File: src/rtl/alu_pkg.sv
`default_nettype none
// ============================================================================
//  Module      : alu_pkg
//  Description : Shared constants, ALU op codes and the issue FSM state type
//                for the alu_issue block and its register file.
//  Revision    : 1.0  initial release
// ============================================================================
package alu_pkg;

  // Datapath width and register count; must match the downstream ALU.
  localparam int ALU_W     = 16;
  localparam int ALU_NREGS = 8;
  localparam int ALU_AW    = $clog2(ALU_NREGS);

  // ALU select codes. Codes 7..15 are not decoded; the ALU returns 0.
  localparam logic [3:0] OP_ADD  = 4'd0;
  localparam logic [3:0] OP_SUB  = 4'd1;
  localparam logic [3:0] OP_AND  = 4'd2;
  localparam logic [3:0] OP_OR   = 4'd3;
  localparam logic [3:0] OP_XOR  = 4'd4;
  localparam logic [3:0] OP_NOTA = 4'd5;
  localparam logic [3:0] OP_NOTB = 4'd6;

  typedef enum logic [1:0] {
    IDLE = 2'd0,
    EXEC = 2'd1,
    WB   = 2'd2
  } state_t;

endpackage
`default_nettype wire

File: src/rtl/alu_regfile.sv
`default_nettype none
// ============================================================================
//  Module      : alu_regfile
//  Description : NREGS x W register file, two combinational read ports and one
//                synchronous write port. Register 0 reads as zero and ignores
//                writes. Asynchronous active-high reset clears all registers.
//  Ports       : clk, rst          clock / async reset
//                i_ra1, i_ra2      read addresses
//                o_rd1, o_rd2      read data (combinational)
//                i_we, i_wa, i_wd  write enable / address / data
//  Revision    : 1.0  initial release
// ============================================================================
module alu_regfile
  import alu_pkg::*;
#(
  parameter  int W     = ALU_W,
  parameter  int NREGS = ALU_NREGS,
  localparam int AW    = $clog2(NREGS)
) (
  input  logic          clk,
  input  logic          rst,
  input  logic [AW-1:0] i_ra1,
  input  logic [AW-1:0] i_ra2,
  output logic [W-1:0]  o_rd1,
  output logic [W-1:0]  o_rd2,
  input  logic          i_we,
  input  logic [AW-1:0] i_wa,
  input  logic [W-1:0]  i_wd
);

  logic [W-1:0] w_regs [NREGS];

  for (genvar gi = 0; gi < NREGS; gi++) begin : g_regs
    if (gi == 0) begin : g_zero
      // r0 is hardwired: no storage, writes have nowhere to land.
      assign w_regs[gi] = '0;
    end else begin : g_store
      logic [W-1:0] reg_q;
      logic [W-1:0] reg_d;

      always_comb begin
        reg_d = reg_q;
        if (i_we && (i_wa == AW'(gi))) begin
          reg_d = i_wd;
        end
      end

      always_ff @(posedge clk or posedge rst) begin
        if (rst) begin
          reg_q <= '0;
        end else begin
          reg_q <= reg_d;
        end
      end

      assign w_regs[gi] = reg_q;
    end
  end

  assign o_rd1 = w_regs[i_ra1];
  assign o_rd2 = w_regs[i_ra2];

endmodule
`default_nettype wire

File: src/rtl/alu_issue.sv
`default_nettype none
// ============================================================================
//  Module      : alu_issue
//  Description : Issue / writeback stage in front of a 16-bit combinational
//                ALU. Accepts one instruction at a time over valid/ready,
//                reads operands from an internal register file (with a bypass
//                from the retiring result), holds the ALU inputs stable for
//                one EXEC cycle, captures the result and writes it back in WB.
//  Ports       : clk, rst                      clock / async active-high reset
//                instr_valid / instr_ready     instruction handshake
//                instr_op, instr_rd, instr_rs1, instr_rs2,
//                instr_imm_en, instr_imm       instruction fields
//                alu_a, alu_b, alu_sel         registered ALU inputs
//                alu_out, alu_carry            ALU results
//                wb_valid, wb_rd, wb_data      retirement pulse / dest / data
//                busy                          high in EXEC and WB
//                carry_flag                    carry of last retired op
//  Config      : ALU_ISSUE_CARRY_FLAG_EN  defined -> carry_flag is a register
//                updated in every WB cycle; undefined -> carry_flag tied to 0
//                and alu_carry is ignored.
//  Revision    : 1.0  initial release
// ============================================================================
module alu_issue
  import alu_pkg::*;
#(
  parameter  int W     = ALU_W,
  parameter  int NREGS = ALU_NREGS,
  localparam int AW    = $clog2(NREGS)
) (
  input  logic          clk,
  input  logic          rst,
  input  logic          instr_valid,
  output logic          instr_ready,
  input  logic [3:0]    instr_op,
  input  logic [AW-1:0] instr_rd,
  input  logic [AW-1:0] instr_rs1,
  input  logic [AW-1:0] instr_rs2,
  input  logic          instr_imm_en,
  input  logic [W-1:0]  instr_imm,
  output logic [W-1:0]  alu_a,
  output logic [W-1:0]  alu_b,
  output logic [3:0]    alu_sel,
  input  logic [W-1:0]  alu_out,
  input  logic          alu_carry,
  output logic          wb_valid,
  output logic [AW-1:0] wb_rd,
  output logic [W-1:0]  wb_data,
  output logic          busy,
  output logic          carry_flag
);

  state_t        state_q, state_d;
  logic [W-1:0]  a_q, a_d;
  logic [W-1:0]  b_q, b_d;
  logic [3:0]    sel_q, sel_d;
  logic [AW-1:0] rd_q, rd_d;
  logic [W-1:0]  res_q, res_d;

  logic          w_hs;
  logic          w_in_wb;
  logic [W-1:0]  w_rf_rd1;
  logic [W-1:0]  w_rf_rd2;
  logic          w_byp1;
  logic          w_byp2;
  logic [W-1:0]  w_src1;
  logic [W-1:0]  w_src2;

  alu_regfile #(
    .W     (W),
    .NREGS (NREGS)
  ) u_regfile (
    .clk   (clk),
    .rst   (rst),
    .i_ra1 (instr_rs1),
    .i_ra2 (instr_rs2),
    .o_rd1 (w_rf_rd1),
    .o_rd2 (w_rf_rd2),
    .i_we  (w_in_wb),
    .i_wa  (rd_q),
    .i_wd  (res_q)
  );

  assign w_in_wb     = (state_q == WB);
  assign instr_ready = (state_q != EXEC);
  assign busy        = (state_q != IDLE);
  assign wb_valid    = w_in_wb;
  assign w_hs        = instr_valid && instr_ready;

  // The array write of the retiring result lands at the end of WB, so an
  // instruction accepted in that same cycle must take res_q directly.
  // r0 is excluded: its "result" is never stored and must still read 0.
  assign w_byp1 = w_in_wb && (rd_q != '0) && (instr_rs1 == rd_q);
  assign w_byp2 = w_in_wb && (rd_q != '0) && (instr_rs2 == rd_q);
  assign w_src1 = w_byp1 ? res_q : w_rf_rd1;
  assign w_src2 = w_byp2 ? res_q : w_rf_rd2;

  always_comb begin
    state_d = state_q;
    a_d     = a_q;
    b_d     = b_q;
    sel_d   = sel_q;
    rd_d    = rd_q;
    res_d   = res_q;

    case (state_q)
      IDLE: begin
        if (w_hs) begin
          state_d = EXEC;
        end
      end
      EXEC: begin
        state_d = WB;
        res_d   = alu_out;
      end
      WB: begin
        state_d = w_hs ? EXEC : IDLE;
      end
      default: begin
        state_d = IDLE;
      end
    endcase

    if (w_hs) begin
      a_d   = w_src1;
      b_d   = instr_imm_en ? instr_imm : w_src2;
      sel_d = instr_op;
      rd_d  = instr_rd;
    end
  end

  always_ff @(posedge clk or posedge rst) begin
    if (rst) begin
      state_q <= IDLE;
      a_q     <= '0;
      b_q     <= '0;
      sel_q   <= '0;
      rd_q    <= '0;
      res_q   <= '0;
    end else begin
      state_q <= state_d;
      a_q     <= a_d;
      b_q     <= b_d;
      sel_q   <= sel_d;
      rd_q    <= rd_d;
      res_q   <= res_d;
    end
  end

  assign alu_a   = a_q;
  assign alu_b   = b_q;
  assign alu_sel = sel_q;
  assign wb_rd   = rd_q;
  assign wb_data = res_q;

`ifdef ALU_ISSUE_CARRY_FLAG_EN
  logic cy_q, cy_d;
  logic flag_q, flag_d;

  always_comb begin
    cy_d   = cy_q;
    flag_d = flag_q;
    if (state_q == EXEC) begin
      cy_d = alu_carry;
    end
    if (w_in_wb) begin
      flag_d = cy_q;
    end
  end

  always_ff @(posedge clk or posedge rst) begin
    if (rst) begin
      cy_q   <= 1'b0;
      flag_q <= 1'b0;
    end else begin
      cy_q   <= cy_d;
      flag_q <= flag_d;
    end
  end

  assign carry_flag = flag_q;
`else
  // Carry tracking is compiled out; the input stays on the port list.
  logic w_unused_carry;
  assign w_unused_carry = alu_carry;
  assign carry_flag     = 1'b0;
`endif

endmodule
`default_nettype wire

File: config.mk
export PLATFORM = asap7
export DESIGN_NAME = alu_issue
export DESIGN_NICKNAME = d
export VERILOG_FILES = /design/src/rtl/alu_pkg.sv /design/src/rtl/alu_regfile.sv /design/src/rtl/alu_issue.sv
export SDC_FILE = /design/constraint.sdc
export NUM_CORES = 1
export LEC_CHECK = 0
export BUFFER_PORTS_ARGS = -buffer_cell BUFx4_ASAP7_75t_R
export CAP_MARGIN = 20
export CELL_PAD_IN_SITES_DETAIL_PLACEMENT = 1
export CELL_PAD_IN_SITES_GLOBAL_PLACEMENT = 1
export CORE_MARGIN = 1
export CORE_UTILIZATION = 44
export CORNER = WC
export DETAILED_ROUTE_END_ITERATION = 8
export GPL_ROUTABILITY_DRIVEN = 0
export PLACE_DENSITY = 0.78
export SLEW_MARGIN = 10
export SYNTH_ARGS = -nofsm -noshare
export SYNTH_HDL_FRONTEND = slang
export SYNTH_SLANG_ARGS = --single-unit
File: constraint.sdc
# times in ps, capacitances in fF
create_clock -name clk -period 1089 [get_ports clk]
set_input_delay 272.25 -clock clk [delete_from_list [all_inputs] [get_ports clk]]
set_output_delay 272.25 -clock clk [all_outputs]
set_load 0.5 [all_outputs]
File: asap7_excerpts/config.mk
# Excerpt of asap7/config.mk
# A value set with ?= is a default, which the design's own settings replace.
export DONT_USE_CELLS          = *x1p*_ASAP7* *xp*_ASAP7*
export DONT_USE_CELLS          += SDF* ICG*
export PLACE_DENSITY ?= 0.60
export MIN_ROUTING_LAYER       ?= M2
export MIN_CLK_ROUTING_LAYER   ?= M4
export MAX_ROUTING_LAYER       ?= M7
File: asap7_excerpts/tech.lef
# Excerpt of asap7/lef/asap7_tech_1x_201209.lef
LAYER M1
  TYPE ROUTING ;
  DIRECTION VERTICAL ;
  PITCH 0.036 ;
  WIDTH 0.018 ;
END M1
LAYER M2
  TYPE ROUTING ;
  DIRECTION HORIZONTAL ;
  WIDTH 0.018 ;
  PITCH 0.045 0.036 ;
END M2
LAYER M3
  TYPE ROUTING ;
  DIRECTION VERTICAL ;
  PITCH 0.036 ;
  WIDTH 0.018 ;
END M3
LAYER M4
  TYPE ROUTING ;
  DIRECTION HORIZONTAL ;
  PITCH 0.048 ;
  WIDTH 0.024 ;
END M4
LAYER M5
  TYPE ROUTING ;
  DIRECTION VERTICAL ;
  PITCH 0.048 ;
  WIDTH 0.024 ;
END M5
LAYER M6
  TYPE ROUTING ;
  DIRECTION HORIZONTAL ;
  PITCH 0.064 ;
  WIDTH 0.032 ;
END M6
LAYER M7
  TYPE ROUTING ;
  DIRECTION VERTICAL ;
  PITCH 0.064 ;
  WIDTH 0.032 ;
  TYPE ROUTING ;
  DIRECTION VERTICAL ;
END M7
# Excerpt of asap7/lef/asap7sc7p5t_28_R_1x_220121a.lef
SITE asap7sc7p5t
  CLASS CORE ;
  SIZE 0.054 BY 0.270 ;
END asap7sc7p5t
File: asap7_excerpts/setRC.tcl
# Excerpt of asap7/setRC.tcl
# Resistance in kohm and capacitance in fF, per um of wire. Final timing uses extracted values instead.
set_layer_rc -layer M2 -resistance 4.62311E-02 -capacitance 1.84542E-01
set_layer_rc -layer M3 -resistance 3.63251E-02 -capacitance 1.53955E-01
set_layer_rc -layer M4 -resistance 2.03083E-02 -capacitance 1.89434E-01
set_layer_rc -layer M5 -resistance 1.93005E-02 -capacitance 1.71593E-01
set_layer_rc -layer M6 -resistance 1.18619E-02 -capacitance 1.76146E-01
set_layer_rc -layer M7 -resistance 1.25311E-02 -capacitance 1.47030E-01
set_wire_rc -signal -resistance 3.23151E-02 -capacitance 1.73323E-01
set_wire_rc -clock -resistance 5.13971E-02 -capacitance 1.44549E-01
File: asap7_excerpts/cells.lib
/* Excerpt of the cell library that the flow read, with its values unchanged. Cells: for some kinds
   of gate, the type with the most total area after synthesis of the first run. It also covers part
   of the worst setup path after synthesis of the first run. Some of that path's arcs have their
   delay table, with only the index points near the path's slews and loads. Where several tables fit
   an arc's edges, the slowest sets its delay; tables that set no delay on this path are left out.
   The other tables are samples, cut to their first index points. Units and nominal conditions, the
   same in each file, are given once. Other cells, attributes and tables are omitted. */
/* asap7/lib/NLDM/asap7sc7p5t_AO_RVT_SS_nldm_211120.lib.gz */
library (asap7sc7p5t_AO_RVT_SS_nldm_211120) {
  delay_model : table_lookup;
  capacitive_load_unit (1,ff);
  leakage_power_unit : "1pW";
  time_unit : "1ps";
  voltage_unit : "1V";
  nom_temperature : 100;
  nom_voltage : 0.63;
  operating_conditions (PVT_0P63V_100C) {
    process : 1;
    temperature : 100;
    voltage : 0.63;
  }
  lu_table_template (delay_template_7x7_x1) {
    variable_1 : input_net_transition;
    variable_2 : total_output_net_capacitance;
  }
  cell (AO21x1_ASAP7_75t_R) {
    area : 0.08748;
    leakage_power () {
      value : 1595.57;
    }
    pin (Y) {
      direction : output;
      function : "(A1 * A2) + (B)";
      max_capacitance : 46.08;
    }
    pin (A1) {
      direction : input;
      capacitance : 0.514506;
      rise_capacitance : 0.514506;
      fall_capacitance : 0.50706;
    }
    pin (A2) {
      direction : input;
      capacitance : 0.528252;
      rise_capacitance : 0.528014;
      fall_capacitance : 0.528252;
    }
    pin (B) {
      direction : input;
      capacitance : 0.529141;
      rise_capacitance : 0.525341;
      fall_capacitance : 0.529141;
    }
  }
  cell (AOI21x1_ASAP7_75t_R) {
    area : 0.11664;
    pin (Y) {
      direction : output;
      function : "(!A1 * !B) + (!A2 * !B)";
      max_capacitance : 23.04;
      timing () {
        related_pin : "A2";
        timing_sense : negative_unate;
        timing_type : combinational;
        cell_fall (delay_template_7x7_x1) {
          index_1 ("20, 40");
          index_2 ("0.36, 0.72");
          values ( \
            "12.8582, 14.7071", \
            "16.4604, 18.6395" \
          );
        }
      }
    }
    pin (A1) {
      direction : input;
      capacitance : 1.02945;
      rise_capacitance : 1.02081;
      fall_capacitance : 1.02945;
    }
    pin (A2) {
      direction : input;
      capacitance : 0.885352;
      rise_capacitance : 0.885352;
      fall_capacitance : 0.883103;
    }
    pin (B) {
      direction : input;
      capacitance : 1.06635;
      rise_capacitance : 1.06635;
      fall_capacitance : 1.06424;
    }
  }
}
/* asap7/lib/NLDM/asap7sc7p5t_INVBUF_RVT_SS_nldm_220122.lib.gz */
library (asap7sc7p5t_INVBUF_RVT_SS_nldm_211120) {
  lu_table_template (delay_template_7x7_x1) {
    variable_1 : input_net_transition;
    variable_2 : total_output_net_capacitance;
  }
  cell (BUFx2_ASAP7_75t_R) {
    area : 0.0729;
    leakage_power () {
      value : 1885.9;
    }
    pin (Y) {
      direction : output;
      function : "A";
      max_capacitance : 92.16;
    }
    pin (A) {
      direction : input;
      capacitance : 0.5065;
      rise_capacitance : 0.5065;
      fall_capacitance : 0.506375;
    }
  }
  cell (BUFx4f_ASAP7_75t_R) {
    area : 0.11664;
    pin (Y) {
      direction : output;
      function : "A";
      max_capacitance : 184.32;
      timing () {
        related_pin : "A";
        timing_sense : positive_unate;
        timing_type : combinational;
        cell_rise (delay_template_7x7_x1) {
          index_1 ("5, 10, 20");
          index_2 ("2.88, 5.76");
          values ( \
            "23.232, 28.4829", \
            "24.9774, 30.2299", \
            "28.7591, 34.0013" \
          );
        }
      }
    }
    pin (A) {
      direction : input;
      capacitance : 0.948612;
      rise_capacitance : 0.948612;
      fall_capacitance : 0.947817;
    }
  }
}
/* asap7/lib/NLDM/asap7sc7p5t_OA_RVT_SS_nldm_211120.lib.gz */
library (asap7sc7p5t_OA_RVT_SS_nldm_211120) {
  lu_table_template (delay_template_7x7_x1) {
    variable_1 : input_net_transition;
    variable_2 : total_output_net_capacitance;
  }
  power_lut_template (power_template_7x7_x1) {
    variable_1 : input_transition_time;
    variable_2 : total_output_net_capacitance;
  }
  cell (OA211x2_ASAP7_75t_R) {
    area : 0.11664;
    pin (Y) {
      direction : output;
      function : "(A1 * B * C) + (A2 * B * C)";
      max_capacitance : 92.16;
      timing () {
        related_pin : "A2";
        timing_sense : positive_unate;
        timing_type : combinational;
        cell_fall (delay_template_7x7_x1) {
          index_1 ("10, 20");
          index_2 ("1.44, 2.88");
          values ( \
            "50.0065, 56.1222", \
            "52.4528, 58.554" \
          );
        }
      }
    }
    pin (A1) {
      direction : input;
      capacitance : 0.452518;
      rise_capacitance : 0.450054;
      fall_capacitance : 0.452518;
    }
    pin (A2) {
      direction : input;
      capacitance : 0.481403;
      rise_capacitance : 0.481403;
      fall_capacitance : 0.480953;
    }
    pin (B) {
      direction : input;
      capacitance : 0.364942;
      rise_capacitance : 0.364942;
      fall_capacitance : 0.359935;
    }
    pin (C) {
      direction : input;
      capacitance : 0.375156;
      rise_capacitance : 0.375156;
      fall_capacitance : 0.368269;
    }
  }
  cell (OA21x2_ASAP7_75t_R) {
    area : 0.10206;
    leakage_power () {
      value : 2495.68;
    }
    pin (Y) {
      direction : output;
      function : "(A1 * B) + (A2 * B)";
      max_capacitance : 92.16;
      internal_power () {
        related_pin : "B";
        when : "(!A1 * A2)";
        rise_power (power_template_7x7_x1) {
          index_1 ("5, 10, 20");
          index_2 ("1.44, 2.88");
          values ( \
            "0.137654, 0.143701", \
            "0.135728, 0.141562", \
            "0.132475, 0.137758" \
          );
        }
      }
    }
    pin (A1) {
      direction : input;
      capacitance : 0.513005;
      rise_capacitance : 0.508331;
      fall_capacitance : 0.513005;
    }
    pin (A2) {
      direction : input;
      capacitance : 0.542924;
      rise_capacitance : 0.542924;
      fall_capacitance : 0.542145;
    }
    pin (B) {
      direction : input;
      capacitance : 0.531608;
      rise_capacitance : 0.531608;
      fall_capacitance : 0.525547;
    }
  }
}
/* asap7/lib/NLDM/asap7sc7p5t_SEQ_RVT_SS_nldm_220123.lib */
library (asap7sc7p5t_SEQ_RVT_SS_nldm_220123) {
  power_lut_template (passive_power_template_7x1) {
    variable_1 : input_transition_time;
  }
  cell (DFFASRHQNx1_ASAP7_75t_R) {
    area : 0.37908;
    leakage_power () {
      value : 4004.39;
    }
    pin (QN) {
      direction : output;
      function : "IQN";
      max_capacitance : 46.08;
    }
    pin (CLK) {
      direction : input;
      capacitance : 0.433982;
      rise_capacitance : 0.433982;
      fall_capacitance : 0.433396;
      internal_power () {
        when : "(!D * !RESETN * !SETN * !QN)";
        rise_power (passive_power_template_7x1) {
          index_1 ("5, 10");
          values ( \
            "0.212268, 0.210696" \
          );
        }
      }
    }
    pin (D) {
      direction : input;
      capacitance : 0.527811;
      rise_capacitance : 0.527811;
      fall_capacitance : 0.521693;
    }
    pin (RESETN) {
      direction : input;
      capacitance : 0.704025;
      rise_capacitance : 0.704025;
      fall_capacitance : 0.701066;
    }
    pin (SETN) {
      direction : input;
      capacitance : 1.02641;
      rise_capacitance : 1.02641;
      fall_capacitance : 1.0259;
    }
    ff (IQN,IQNN) {
      clear : "!SETN";
      clocked_on : "CLK";
      next_state : "!D";
      preset : "!RESETN";
    }
  }
}
/* asap7/lib/NLDM/asap7sc7p5t_SIMPLE_RVT_SS_nldm_211120.lib.gz */
library (asap7sc7p5t_SIMPLE_RVT_SS_nldm_211120) {
  lu_table_template (delay_template_7x7_x1) {
    variable_1 : input_net_transition;
    variable_2 : total_output_net_capacitance;
  }
  cell (AND3x1_ASAP7_75t_R) {
    area : 0.08748;
    pin (Y) {
      direction : output;
      function : "(A * B * C)";
      max_capacitance : 46.08;
      timing () {
        related_pin : "A";
        timing_sense : positive_unate;
        timing_type : combinational;
        cell_rise (delay_template_7x7_x1) {
          index_1 ("20, 40");
          index_2 ("0.72, 1.44");
          values ( \
            "36.3848, 42.2546", \
            "42.2451, 48.0964" \
          );
        }
      }
      timing () {
        related_pin : "C";
        timing_sense : positive_unate;
        timing_type : combinational;
        cell_rise (delay_template_7x7_x1) {
          index_1 ("20, 40, 80");
          index_2 ("0.72, 1.44");
          values ( \
            "37.4584, 43.3285", \
            "41.2338, 47.1267", \
            "47.3412, 53.3992" \
          );
        }
      }
    }
    pin (A) {
      direction : input;
      capacitance : 0.548668;
      rise_capacitance : 0.547046;
      fall_capacitance : 0.548668;
    }
    pin (B) {
      direction : input;
      capacitance : 0.511133;
      rise_capacitance : 0.511133;
      fall_capacitance : 0.501984;
    }
    pin (C) {
      direction : input;
      capacitance : 0.510343;
      rise_capacitance : 0.510343;
      fall_capacitance : 0.499426;
    }
  }
  cell (NAND2x1_ASAP7_75t_R) {
    area : 0.08748;
    leakage_power () {
      value : 1019.9;
    }
    pin (Y) {
      direction : output;
      function : "(!A) + (!B)";
      max_capacitance : 46.08;
    }
    pin (A) {
      direction : input;
      capacitance : 0.924899;
      rise_capacitance : 0.924899;
      fall_capacitance : 0.89242;
    }
    pin (B) {
      direction : input;
      capacitance : 0.924444;
      rise_capacitance : 0.924352;
      fall_capacitance : 0.924444;
    }
  }
  cell (XOR2x1_ASAP7_75t_R) {
    area : 0.17496;
    pin (Y) {
      direction : output;
      function : "(A * !B) + (!A * B)";
      max_capacitance : 46.08;
      timing () {
        related_pin : "B";
        timing_sense : positive_unate;
        timing_type : combinational;
        when : "!A";
        cell_rise (delay_template_7x7_x1) {
          index_1 ("10, 20, 40");
          index_2 ("0.72, 1.44");
          values ( \
            "27.6554, 32.4174", \
            "30.8184, 35.5638", \
            "36.2971, 41.0464" \
          );
        }
      }
    }
    pin (A) {
      direction : input;
      capacitance : 1.40758;
      rise_capacitance : 1.40758;
      fall_capacitance : 1.39127;
    }
    pin (B) {
      direction : input;
      capacitance : 1.41527;
      rise_capacitance : 1.41527;
      fall_capacitance : 1.36887;
    }
  }
}
# After elaboration in Yosys (flattened, before gate mapping)
# Index checks and enable logic that the tools add are counted.
# Widths: inputs -> output; s select.
[totals]
word_cells = 56
output_inout_bits = 59
regBits = 169
[op_classes]
bitwise = 2
n_eq_ne = 13
n_lt_le_gt_ge = 2
n_reduce_logical = 14
mux = 12
[op_table]
columns = ["op", "count"]
rows = [
  ["$mux 16", 7],
  ["$bmux 16 s3", 2],
  ["$eq 3x3->1 const B", 4],
  ["$logic_and 1x1->1", 11],
  ["$ge 4x4->1 const B", 2],
  ["$not 3->4", 2],
  ["$eq 3x2->1 const B", 2],
  ["$eq 3x3->1", 2],
  ["$pmux 2 s3", 1],
  ["$eq 3x1->1 const B", 1],
  ["$reduce_bool 3->1", 1],
  ["$eq 2x1->1 const B", 1],
  ["$eq 2x2->1 const B", 1],
  ["$logic_not 2->1", 1],
  ["$mux 2", 1],
  ["$ne 2x1->1 const B", 1],
  ["$ne 2x2->1 const B", 1],
  ["$reduce_bool 2->1", 1],
  ["$mux 1", 1],
]

# Depth between registers and ports, before layout
# Gate-level depths: netlist of the first run.
[logic_depth]
word_depth = 6
ltp_mapped = 9
mapped_depth_nobuf = 5

# Hierarchy
# From an unflattened synthesis of the first run, not the netlist that was laid out.
[unflattened]
hier_cells = 1187
hier_area_um2 = 165.731
[by_module_without_submodules]
columns = ["mod", "seq_area_each_um2", "area_each_um2", "n_inst", "cells_each"]
rows = [
  ["alu_regfile", 42.457, 111.668, 1, 793],
  ["alu_issue", 21.608, 54.063, 1, 394],
]

# Least setup slack after synthesis of the first run
# OpenSTA, ideal clock, no wires.
[synth_path]
kind = "input -> register"
startpoint = "input port instr_rs2[1]"
endpoint = "register b_q[7], in the netlist alu_b[7]"
arrival_time_ps = 578.2
slack_ps = 500.2
cell_stages = 9
n_path_buf = 4
path_cell_list = "BUFx4f -> XOR2x1 -> AND3x1 -> AND3x1 -> BUFx3 -> BUFx3 -> AOI21x1 -> OA211x2 -> BUFx6f"
[synth_between]
elab_chain_cells = 6
word_cells_on_any_way = 8
classes_between = "1 x eq/ne; 5 x mux; 1 x bitwise; 1 x reduce/logical"
[synth_rtl]
columns = ["element", "line_no", "text"]
rows = [
  ["from (decl)", "alu_issue.sv:37", "input logic [AW-1:0] instr_rs2,"],
  ["$not 3->4 (not written as such)", "alu_regfile.sv:61", "assign o_rd2 = w_regs[i_ra2];"],
  ["$bmux 16 s3", "alu_regfile.sv:61", ""],
  ["$mux 16 (not written as such) (2 in series)", "alu_regfile.sv:61", ""],
  ["$mux 16 (*)", "alu_issue.sv:95", "assign w_src2 = w_byp2 ? res_q : w_rf_rd2;"],
  ["$mux 16 (*)", "alu_issue.sv:125", "b_d = instr_imm_en ? instr_imm : w_src2;"],
  ["to (signal assigned)", "alu_issue.sv:135", "b_q <= '0;"],
  ["to (signal assigned)", "alu_issue.sv:142", "b_q <= b_d;"],
  ["to (decl)", "alu_issue.sv:54", "logic [W-1:0] b_q, b_d;"],
]
# Mark *: on every way between the ends. The rest lies on a longest branch, timed or not. The select of a mux whose other input is x is not followed.
# A chain may end at the register's enable or synchronous reset.

# Final worst setup path of the first run
[layout_path]
startpoint = "register state_q[0]"
endpoint = "output port instr_ready"
[layout_between]
elab_chain_cells = 1
[layout_rtl]
columns = ["element", "line_no", "text"]
rows = [
  ["from (decl)", "alu_issue.sv:52", "state_t state_q, state_d;"],
  ["from (signal assigned)", "alu_issue.sv:140", "state_q <= state_d;"],
  ["$ne 2x1->1", "alu_issue.sv:84", "assign instr_ready = (state_q != EXEC);"],
  ["to (decl)", "alu_issue.sv:33", "output logic instr_ready,"],
]
# Every way passes these cells.

# Cells and area after synthesis of the first run, for the excerpt's cell types
[synth_cells_by_type]
columns = ["cell", "count", "total_area_um2"]
rows = [
  ["DFFASRHQNx1", 169, 64.065],
  ["OA21x2", 148, 15.105],
  ["NAND2x1", 149, 13.035],
  ["AO21x1", 78, 6.823],
  ["BUFx2", 86, 6.269],
  ["OA211x2", 43, 5.016],
  ["AOI21x1", 38, 4.432],
  ["AND3x1", 23, 2.012],
  ["XOR2x1", 3, 0.525],
  ["BUFx4f", 3, 0.350],
  ["types not in the excerpt (22)", 352, 32.499],
  ["total", 1092, 150.130],
]

# Cell delays on the worst setup path before layout of the first run
# OpenSTA, ideal clock, no wires.
[synth_launch]
kind = "input -> register"
input_arrival_ps = 272.2
[synth_path_arcs]
columns = ["cell", "arc", "edges", "input_transition_ps", "fanout", "load_fF", "cell_delay_ps"]
rows = [
  ["BUFx4f", "A->Y", "rise->rise", 0.0, 7, 5.34, 26.0],
  ["XOR2x1", "B->Y", "rise->rise", 24.9, 1, 0.55, 31.0],
  ["AND3x1", "A->Y", "rise->rise", 21.6, 2, 1.04, 39.5],
  ["AND3x1", "C->Y", "rise->rise", 24.5, 1, 0.59, 37.2],
  ["BUFx3", "A->Y", "rise->rise", 18.5, 7, 5.90, 37.3],
  ["BUFx3", "A->Y", "rise->rise", 34.0, 10, 5.40, 41.5],
  ["AOI21x1", "A2->Y", "rise->fall", 32.0, 1, 0.48, 15.7],
  ["OA211x2", "A2->Y", "fall->fall", 18.8, 1, 1.12, 50.8],
  ["BUFx6f", "A->Y", "fall->fall", 22.9, 1, 0.52, 27.0],
]
[synth_capture]
arrival_time_ps = 578.2
t_required_ps = 1078.4
slack_ps = 500.2

==> flow_metrics.env, run 1 <==
export IMPL_outcome="finished clean"
export IMPL_rsz0062_at_grt="no"
export IMPL_powerDensity_nw_per_um2=3830
export IMPL_synth_area_per_cell_um2=0.137
export IMPL_wl_mm=3.72
export IMPL_synth_cell_types=32
export IMPL_cts_resized=0
export IMPL_hold_violations=0
export IMPL_skew_ps=10.9
export IMPL_max_freq_ghz=1.44
export IMPL_cts_tree="built"
export IMPL_synth_top_cell_area_share=0.427
export IMPL_vias_per_cell=7.63
export IMPL_grt_overflow=0
export IMPL_synthesis_area_um2=150
export IMPL_busiest_layer="M2"
export IMPL_cp_start_kind="flip-flop"
export IMPL_first_global_vias=10000
export IMPL_nets=1346
export IMPL_wl_per_cell_um=2.58
export IMPL_cts_root_buf="BUFx4"
export IMPL_grt_max_degree=80
export IMPL_synth_seq_area_share=0.427
export IMPL_period_share=0.637
export IMPL_m4_usage=0.0238
export IMPL_p_int_uw=437
export IMPL_drv_slew=0
export IMPL_numPortBuffers=106
export IMPL_rows=68
export IMPL_drtIter0Drc=391
export IMPL_dieArea_um2=419
export IMPL_cts_num_sinks=169
export IMPL_synth_compound_area_share=0.307
export IMPL_track_usage=0.108
export IMPL_layout_drive_gt1_share=0.332
export IMPL_h_tree_depth=4
export IMPL_ios=109
export IMPL_async_flop_share=1.00
export IMPL_dr_total_vias=11000
export IMPL_synth_area_leaders="DFFASRHQNx1 43%, OA21x2 10%, NAND2x1 8.7%, AO21x1 4.5%, BUFx2 4.2%"
export IMPL_hold_class="flip-flop to flip-flop"
export IMPL_max_cap_violations=0
export IMPL_synth_comb_area_leader="compound AO/OA/AOI/OAI gates"
export IMPL_postCtsSetupBuffers=0
export IMPL_yosysTopAreaCell="DFFASRHQNx1"
export IMPL_switching_share=0.330
export IMPL_crit_fanout=19
export IMPL_postRouteAntennaNets=0
export IMPL_combPwrFrac=0.374
export IMPL_drcViolationCount=0
export IMPL_syn_inst=1092
export IMPL_grt_pass1_wl_mm=5.64
export IMPL_cts_inserted_buffers=17
export IMPL_die_height_um=20.5
export IMPL_critPathArrivalTime_ps=421
export IMPL_setup_viol=0
export IMPL_synth_top_flop_cell="DFFASRHQNx1"
export IMPL_antennaDiodeCount=0
export IMPL_synth_seq_cells=169
export IMPL_final_cells=1445
export IMPL_power_uw=655
export IMPL_cp_required_ps=817
export IMPL_clk_latency_ps=131
export IMPL_peakVddDrop_mv=1.21
export IMPL_p_leak_nw=1510
export IMPL_power_frac_seq=0.437
export IMPL_use_m2=0.289
export IMPL_yosys_warnings=1
export IMPL_postCtsHoldBufs=0
export IMPL_cts_buffer_depth=2
export IMPL_grt_m3_usage=0.201
export IMPL_synth_xor_area_frac=0.00670
export IMPL_endpoint_kind="output pin"
export IMPL_tightest_slew_ps=256
export IMPL_clkPwrFrac=0.188
export IMPL_path_class="flip-flop to output pin"
export IMPL_tns_ps=0
export IMPL_fill_cells=2282
export IMPL_yosys_area_share_adder=0
export IMPL_dr_pass1_iters=4
export IMPL_dieWidth_um=20.5
export IMPL_start_util=0.444
export IMPL_slew_headroom=0.198
export IMPL_synth_simple_area_share=0.166
export IMPL_dp_cells=1411
export IMPL_clk_pin_slew_ps=28
export IMPL_switchingPower_uw=216
export IMPL_area_delta_synth_final_pct=14.1
export IMPL_min_period_ps=694
export IMPL_dp_hpwl_mm=2.57
export IMPL_core_um2=338
## registers in the layout, summed over array words and instances (netlist names)
name / count
wb_data: 16
alu_b: 16
alu_sel: 4
alu_a: 16
wb_rd: 3
u_regfile.g_regs.g_store.reg_q: 112
state_q: 2
## power by group through the flow
| stage | Clock (mW) | Sequential, mW | Combinational (mW) |
|---|---|---|---|
| floorplan | 0 | 0.274 | 0.212 |
| global placement | 0 | 0.287 | 0.239 |
| detailed placement | 0 | 0.288 | 0.243 |
| CTS | 0.125 | 0.285 | 0.245 |
| global route | 0.129 | 0.290 | 0.258 |
| finish | 0.123 | 0.286 | 0.245 |
## synth_stat cells, types with 7 or more instances
library cell	number
DFFASRHQNx1	169
NAND2x1	149
OA21x2	148
INVx1	119
BUFx2	86
AO21x1	78
AND2x2	60
OA211x2	43
AO221x1	42
AOI21x1	38
OAI21x1	27
AND3x1	23
NOR2x1	16
OR2x2	16
OR3x1	15
AOI221x1	12
AOI211x1	10
BUFx3	7
## placed cells by master, fill, tap and decap left out, types with 15 or more instances in the layout
master	instances
AND3x1	23
OR3x1	15
NOR2x1	16
AOI21x1	38
BUFx4	107
AO21x1	78
OR2x2	16
OA21x2	148
TIEHIx1	169
AO221x1	42
OA211x2	43
BUFx10	16
DFFASRHQNx1	169
AND2x2	60
NAND2x1	149
INVx1	118
OAI21x1	27
## per-stage QoR
stage / hold slack [ps] / worst slack [ps] / instance area, um^2 / utilization
6_report: 98.8 / 395 / 171 / 0.506
5_1_grt: 102 / 370 / 171 / 0.506
4_1_cts: 97.9 / 390 / 171 / 0.506
3_5_place_dp: 95.9 / 323 / 165 / 0.488
3_3_place_gp: 98.7 / 330 / 165 / 0.488
2_1_floorplan: 90.6 / 5.11 / 157 / -
## layer usage
| metal | routed length, um | up-vias |
|---|---|---|
| M7 | 0 | - |
| M6 | 2 | 0 |
| M5 | 61 | 2 |
| M4 | 379 | 65 |
| M3 | 1680 | 697 |
| M2 | 1600 | 6343 |
| M1 | - | 3917 |
## path summary, 6_finish.rpt
kind	from	to	slack, ps	cells after the start
max in group asynchronous	rst	u_regfile.g_regs[3].g_store.reg_q[4]	680	3
min reg2reg	alu_a[9]	alu_a[9]	99	1
min	alu_a[9]	alu_a[9]	99	1
max	state_q[0]	instr_ready	395	4
min in group asynchronous	rst	u_regfile.g_regs[7].g_store.reg_q[11]	194	2
max reg2reg	state_q[0]	u_regfile.g_regs[5].g_store.reg_q[9]	481	7
## area by class of cell
cell class / instances / area [um^2] / share of cell area
Multi-Input combinational cell: 696 / 72.0 / 0.421
Sequential cell: 169 / 64.1 / 0.374
Timing Repair Buffer: 120 / 12.1 / 0.0708
Tie cell: 170 / 7.44 / 0.0434
Inverter: 122 / 5.51 / 0.0322
Tap cell: 136 / 3.97 / 0.0232
Clock buffer: 20 / 3.79 / 0.0221
Clock inverter: 12 / 2.32 / 0.0135
## worst max-delay path: stages, from the launching register on
cell	delay (ps)
DFFASRHQNx1	89
BUFx2	55
INVx2	68
NAND2x1	30
BUFx4	46
## logic make-up (layout without fill, tap and decap cells)
logic type	count (synthesis)	in the layout
other cells	2	170
compound gates	407	407
xor+xnor	6	6
simple gates	283	283
buf+inv	225	274
flops	169	169
No activity file was read; power rests on OpenSTA's default activity.
==> run 2: changes to the inputs <==
--- a/config.mk
+++ b/config.mk
@@ -10,11 +10,11 @@
 export CELL_PAD_IN_SITES_DETAIL_PLACEMENT = 1
 export CELL_PAD_IN_SITES_GLOBAL_PLACEMENT = 1
 export CORE_MARGIN = 1
-export CORE_UTILIZATION = 44
+export CORE_UTILIZATION = 49
 export CORNER = WC
 export DETAILED_ROUTE_END_ITERATION = 8
 export GPL_ROUTABILITY_DRIVEN = 0
-export PLACE_DENSITY = 0.78
+export PLACE_DENSITY = 0.82
 export SLEW_MARGIN = 10
 export SYNTH_ARGS = -nofsm -noshare
 export SYNTH_HDL_FRONTEND = slang
==> constraint.sdc (replaced) <==
# times in ps, capacitances in fF
create_clock -name clk -period 710 [get_ports clk]
set_input_delay 177.5 -clock clk [delete_from_list [all_inputs] [get_ports clk]]
set_output_delay 177.5 -clock clk [all_outputs]
set_load 0.5 [all_outputs]
==> run 2 against run 1 <==
Sequential share of layout area hardly changed. Setup slack got worse by 320 ps. Critical path depth unchanged. First-iteration DRC count fell by 15%. Non-clock buffer count up 5. Hold slack lost 7.1 ps. Routed wire length is 7.4% lower. Clock skew is 1.3 ps lower. Global-route usage is 0.27 points higher. Highest routed layer is now M5.
==> flow_metrics.env, run 2 (synthesis gave the netlist of run 1 again) <==
export IMPL_layout_drive_gt1_share=0.335
export IMPL_track_usage=0.111
export IMPL_cts_inserted_buffers=17
export IMPL_hold_end="wb_data[14]"
export IMPL_critical_path_reg2reg_endpoint="u_regfile.g_regs[7].g_store.reg_q[4]"
export IMPL_grt_max_degree=77
export IMPL_power_mw=1.01
export IMPL_use_m2=0.312
export IMPL_slew_headroom=0.266
export IMPL_rsz0062_at_grt="no"
export IMPL_die_height_um=19.5
export IMPL_cts_resized=0
export IMPL_core_um2=301
export IMPL_skew_ps=9.65
export IMPL_rows=64
export IMPL_grt_pass1_wl_mm=5.40
export IMPL_hold_violations=0
export IMPL_max_cap_violations=0
export IMPL_regToRegSetupSlack_ps=155
export IMPL_nets=1351
export IMPL_register_area_um2=64.1
export IMPL_numPortBuffers=106
export IMPL_postCtsHoldBufs=0
export IMPL_h_tree_depth=4
export IMPL_r2r_start="wb_rd[0]"
export IMPL_grt_m3_usage=0.192
export IMPL_outcome="finished clean"
export IMPL_busiest_layer="M2"
export IMPL_tns_ps=0
export IMPL_area_delta_synth_final_pct=14.2
export IMPL_wl_mm=3.45
export IMPL_largest_register_ff_count=112
export IMPL_crit_fanout=17
export IMPL_dr_pass1_iters=4
export IMPL_period_share=0.894
export IMPL_clk_latency_ps=130
export IMPL_dieWidth_um=19.5
export IMPL_dr_total_vias=10800
export IMPL_min_period_ps=635
export IMPL_cp_required_ps=533
export IMPL_dieArea_um2=380
export IMPL_critPathArrivalTime_ps=457
export IMPL_drtIter0Drc=334
export IMPL_dp_worst_setup_slack_ps=90.5
export IMPL_postCtsSetupBuffers=0
export IMPL_cts_num_sinks=169
export IMPL_antennaDiodeCount=0
export IMPL_wl_per_cell_um=2.39
export IMPL_tightest_slew_ps=235
export IMPL_vias_per_cell=7.48
export IMPL_powerDensity_nw_per_um2=5870
export IMPL_max_freq_ghz=1.58
export IMPL_min_path_cells=2
export IMPL_cts_root_buf="BUFx4"
export IMPL_start_util=0.498
export IMPL_setup_viol=0
export IMPL_ios=109
export IMPL_postRouteAntennaNets=0
export IMPL_grt_overflow=0
export IMPL_cts_tree="built"
export IMPL_top_register="u_regfile.g_regs.g_store.reg_q"
export IMPL_m4_usage=0.0215
export IMPL_hold_class="primary input to flip-flop"
export IMPL_drv_slew=0
export IMPL_multi_input_area_um2=72.0
export IMPL_fill_cells=2128
export IMPL_first_global_vias=9690
export IMPL_p_leak_nw=1510
export IMPL_reg2regPathDepth=4
export IMPL_holdWs_ps=91.7
export IMPL_path_class="flip-flop to output pin"
export IMPL_worst_slack_ps=75.2
export IMPL_dp_hpwl_mm=2.55
export IMPL_peakVddDrop_mv=1.73
export IMPL_min_delay_start="alu_out[14]"
export IMPL_cts_buffer_depth=2
export IMPL_clk_pin_slew_ps=29
export IMPL_final_cell_mix="169 x DFFASRHQNx1, 169 x TIEHIx1, 149 x NAND2x1, 148 x OA21x2, 118 x INVx1"
export IMPL_cp_start_kind="flip-flop"
export IMPL_drcViolationCount=0
export IMPL_endpoint_kind="output pin"
-- run 2: worst max-delay path, stage by stage (launching register included) --
cell and delay [ps]:
DFFASRHQNx1 144, INVx2 36, BUFx2 71, NAND2x1 28, BUFx4 47
-- run 2: worst max-delay path by stage --
stage | slack (ps) | to | startpoint | depth (start not counted)
after floorplan | 141 | alu_a[0] | rst | 1
after global placement | 91 | alu_a[1] | instr_rs1[0] | 7
after detailed placement | 91 | alu_a[14] | instr_rs1[0] | 6
after CTS | 75 | instr_ready | state_q[0] | 4
after global routing | 54 | instr_ready | state_q[0] | 4
final | 75 | instr_ready | state_q[0] | 4
-- run 2: metal layers --
layer | vias to the layer above | wire [um] | part of all wire
M6 | 0 | 0 | 0
M2 | 6167 | 1560 | 0.45
M4 | 55 | 341 | 0.099
M5 | 0 | 57 | 0.017
M3 | 631 | 1490 | 0.43
M7 | - | 0 | 0
M1 | 3927 | - | -
-- run 2: per-stage QoR --
stage / cells / util / cell area, um^2
after floorplan: 1260 / - / 157
after detailed placement: 1410 / 0.548 / 165
after global routing: 1442 / 0.569 / 171
after global placement: 1410 / 0.548 / 165
final: 1442 / 0.569 / 171
after CTS: 1442 / 0.569 / 171
-- run 2: power by group --
part / switching [mW] / internal [mW] / total [mW]
Sequential: 0.0894 / 0.355 / 0.444
Clock: 0.0930 / 0.0954 / 0.188
Combinational: 0.151 / 0.221 / 0.373
-- run 2: layout make-up --
class / count / share of cell area
well taps: 128 / 0.0218
multi-input cells: 696 / 0.420
inverters: 122 / 0.0323
clock buffers: 20 / 0.0221
repair buffers: 125 / 0.0727
tie cells: 170 / 0.0434
flip-flops and latches: 169 / 0.374
clock inverters: 12 / 0.0136
==> run 3: changes to the inputs <==
--- a/config.mk
+++ b/config.mk
@@ -14,7 +14,7 @@
 export CORNER = WC
 export DETAILED_ROUTE_END_ITERATION = 8
 export GPL_ROUTABILITY_DRIVEN = 0
-export PLACE_DENSITY = 0.82
+export PLACE_DENSITY_LB_ADDON = 0.1
 export SLEW_MARGIN = 10
 export SYNTH_ARGS = -nofsm -noshare
 export SYNTH_HDL_FRONTEND = slang
==> run 3 against run 2 <==
Clock power increased by 2%. First-iteration DRC count is 8.1% higher. Hold slack got worse by 2.4 ps. Core utilization decreased by 0.12 points. Via count grew 0.60%. Routed wire length is 2.1% higher. Register-to-register slack improved by 3 ps. Power grew 0.46%. Combinational power about the same. Setup slack got worse by 0.80 ps. Critical path type unchanged.
==> flow_metrics.env, run 3 (synthesis gave the netlist of run 1 again) <==
export IMPL_outcome="finished clean"
export IMPL_final_util=0.567
export IMPL_critPathArrivalTime_ps=458
export IMPL_hold_class="primary input to asynchronous set/reset pin"
export IMPL_grt_overflow=0
export IMPL_clk_latency_ps=129
export IMPL_rows=64
export IMPL_start_util=0.498
export IMPL_cts_buffer_depth=2
export IMPL_numPortBuffers=106
export IMPL_power_frac_seq=0.438
export IMPL_tightest_slew_ps=251
export IMPL_skew_ps=9.80
export IMPL_crit_start="state_q[0]"
export IMPL_track_usage=0.113
export IMPL_final_cell_mix="169 x DFFASRHQNx1, 169 x TIEHIx1, 149 x NAND2x1, 148 x OA21x2, 118 x INVx1"
export IMPL_max_cap_violations=0
export IMPL_wl_per_cell_um=2.44
export IMPL_switchingPower_uw=334
export IMPL_vias_per_cell=7.53
export IMPL_rsz0062_at_grt="no"
export IMPL_peakVddDrop_mv=1.77
export IMPL_max_freq_ghz=1.57
export IMPL_grt_pass1_wl_mm=5.45
export IMPL_dieWidth_um=19.5
export IMPL_path_class="flip-flop to output pin"
export IMPL_dr_total_vias=10800
export IMPL_layout_drive_gt1_share=0.334
export IMPL_cts_inserted_buffers=17
export IMPL_cts_tree="built"
export IMPL_core_um2=301
export IMPL_endpoint_kind="output pin"
export IMPL_powerDensity_nw_per_um2=5910
export IMPL_path_cells="INVx2 -> BUFx2 -> NAND2x1 -> BUFx4"
export IMPL_cp_start_kind="flip-flop"
export IMPL_antennaDiodeCount=0
export IMPL_min_period_ps=636
export IMPL_regToRegSetupSlack_ps=158
export IMPL_cts_root_buf="BUFx4"
export IMPL_clkPwrFrac=0.190
export IMPL_combPwrFrac=0.372
export IMPL_ios=109
export IMPL_nets=1349
export IMPL_cp_required_ps=533
export IMPL_power_mw=1.01
export IMPL_fill_cells=2127
export IMPL_clk_pin_slew_ps=27
export IMPL_dr_pass1_iters=4
export IMPL_cp_slowest_stage_delay_ps=143
export IMPL_h_tree_depth=4
export IMPL_wl_mm=3.52
export IMPL_crit_slowest_cell="DFFASRHQNx1"
export IMPL_slew_headroom=0.216
export IMPL_period_share=0.895
export IMPL_crit_fanout=17
export IMPL_register_area_um2=64.1
export IMPL_cts_resized=0
export IMPL_drcViolationCount=0
export IMPL_largest_register_ff_count=112
export IMPL_reg2regPathDepth=4
export IMPL_grt_max_degree=70
export IMPL_critical_path_reg2reg_endpoint="u_regfile.g_regs[7].g_store.reg_q[3]"
export IMPL_die_height_um=19.5
export IMPL_postRouteAntennaNets=0
export IMPL_area_delta_synth_final_pct=13.9
export IMPL_drv_slew=0
export IMPL_top_register="u_regfile.g_regs.g_store.reg_q"
export IMPL_dp_hpwl_mm=2.56
export IMPL_setup_viol=0
export IMPL_postCtsSetupBuffers=0
export IMPL_dieArea_um2=380
export IMPL_p_int_uw=674
export IMPL_switching_share=0.331
export IMPL_p_leak_nw=1510
export IMPL_hold_violations=0
export IMPL_tns_ps=0
export IMPL_postCtsHoldBufs=0
export IMPL_multi_input_area_um2=72.0
export IMPL_r2r_start="wb_rd[0]"
export IMPL_cts_num_sinks=169
export IMPL_drtIter0Drc=361
export IMPL_first_global_vias=9736
run 3: changes by cell type in the layout (fill, tap and decap cells not counted), moves of 2 or more:
cell and change:
BUFx5 -2, CKINVDCx5p33 -2, BUFx6f +2, BUFx2 -4
run 3: power groups by stage:
stage	logic, mW	registers [mW]	clock network [mW]
4_1_cts	0.376	0.440	0.193
2_1_floorplan	0.324	0.418	0
3_3_place_gp	0.367	0.443	0
5_1_grt	0.396	0.448	0.201
6_report	0.376	0.443	0.192
3_5_place_dp	0.374	0.444	0
run 3: cell type report:
class | count | share of cell area
Sequential cell | 169 | 0.375
Timing Repair Buffer | 123 | 0.0725
Multi-Input combinational cell | 696 | 0.421
Clock inverter | 12 | 0.0112
Inverter | 122 | 0.0324
Tie cell | 170 | 0.0435
Clock buffer | 20 | 0.0229
Tap cell | 128 | 0.0218
run 3: worst max-delay path: cells and delay by family (launching register included):
family | cells | cell delay, ps
DFF | 1 | 143
and+or+nand+nor | 1 | 28
buffers and inverters | 3 | 155
run 3: how the worst max path moves through the flow:
stage and endpoint:
6_report instr_ready, 5_1_grt instr_ready, 4_1_cts instr_ready, 3_5_place_dp alu_b[4], 3_3_place_gp alu_b[4], 2_1_floorplan alu_a[0]
run 3: through the flow:
step	cell area, um^2	setup slack, ps	cells	hold WS [ps]
after floorplan	157	141	1260	90.6
after global placement	165	118	1408	96.4
after detailed placement	165	114	1408	95.2
after CTS	171	76.2	1440	88.7
after global routing	171	54.6	1440	80.9
final	171	74.4	1440	89.3
run 3: metal layers:
metal / vias up / routed length, um / GRT usage
M4: 47 / 335 / 0.0272
M3: 678 / 1500 / 0.191
M6: 0 / 0 / 0
M5: 0 / 42 / 0.0178
M7: - / 0 / 0
M2: 6196 / 1640 / 0.323
M1: 3924 / - / -
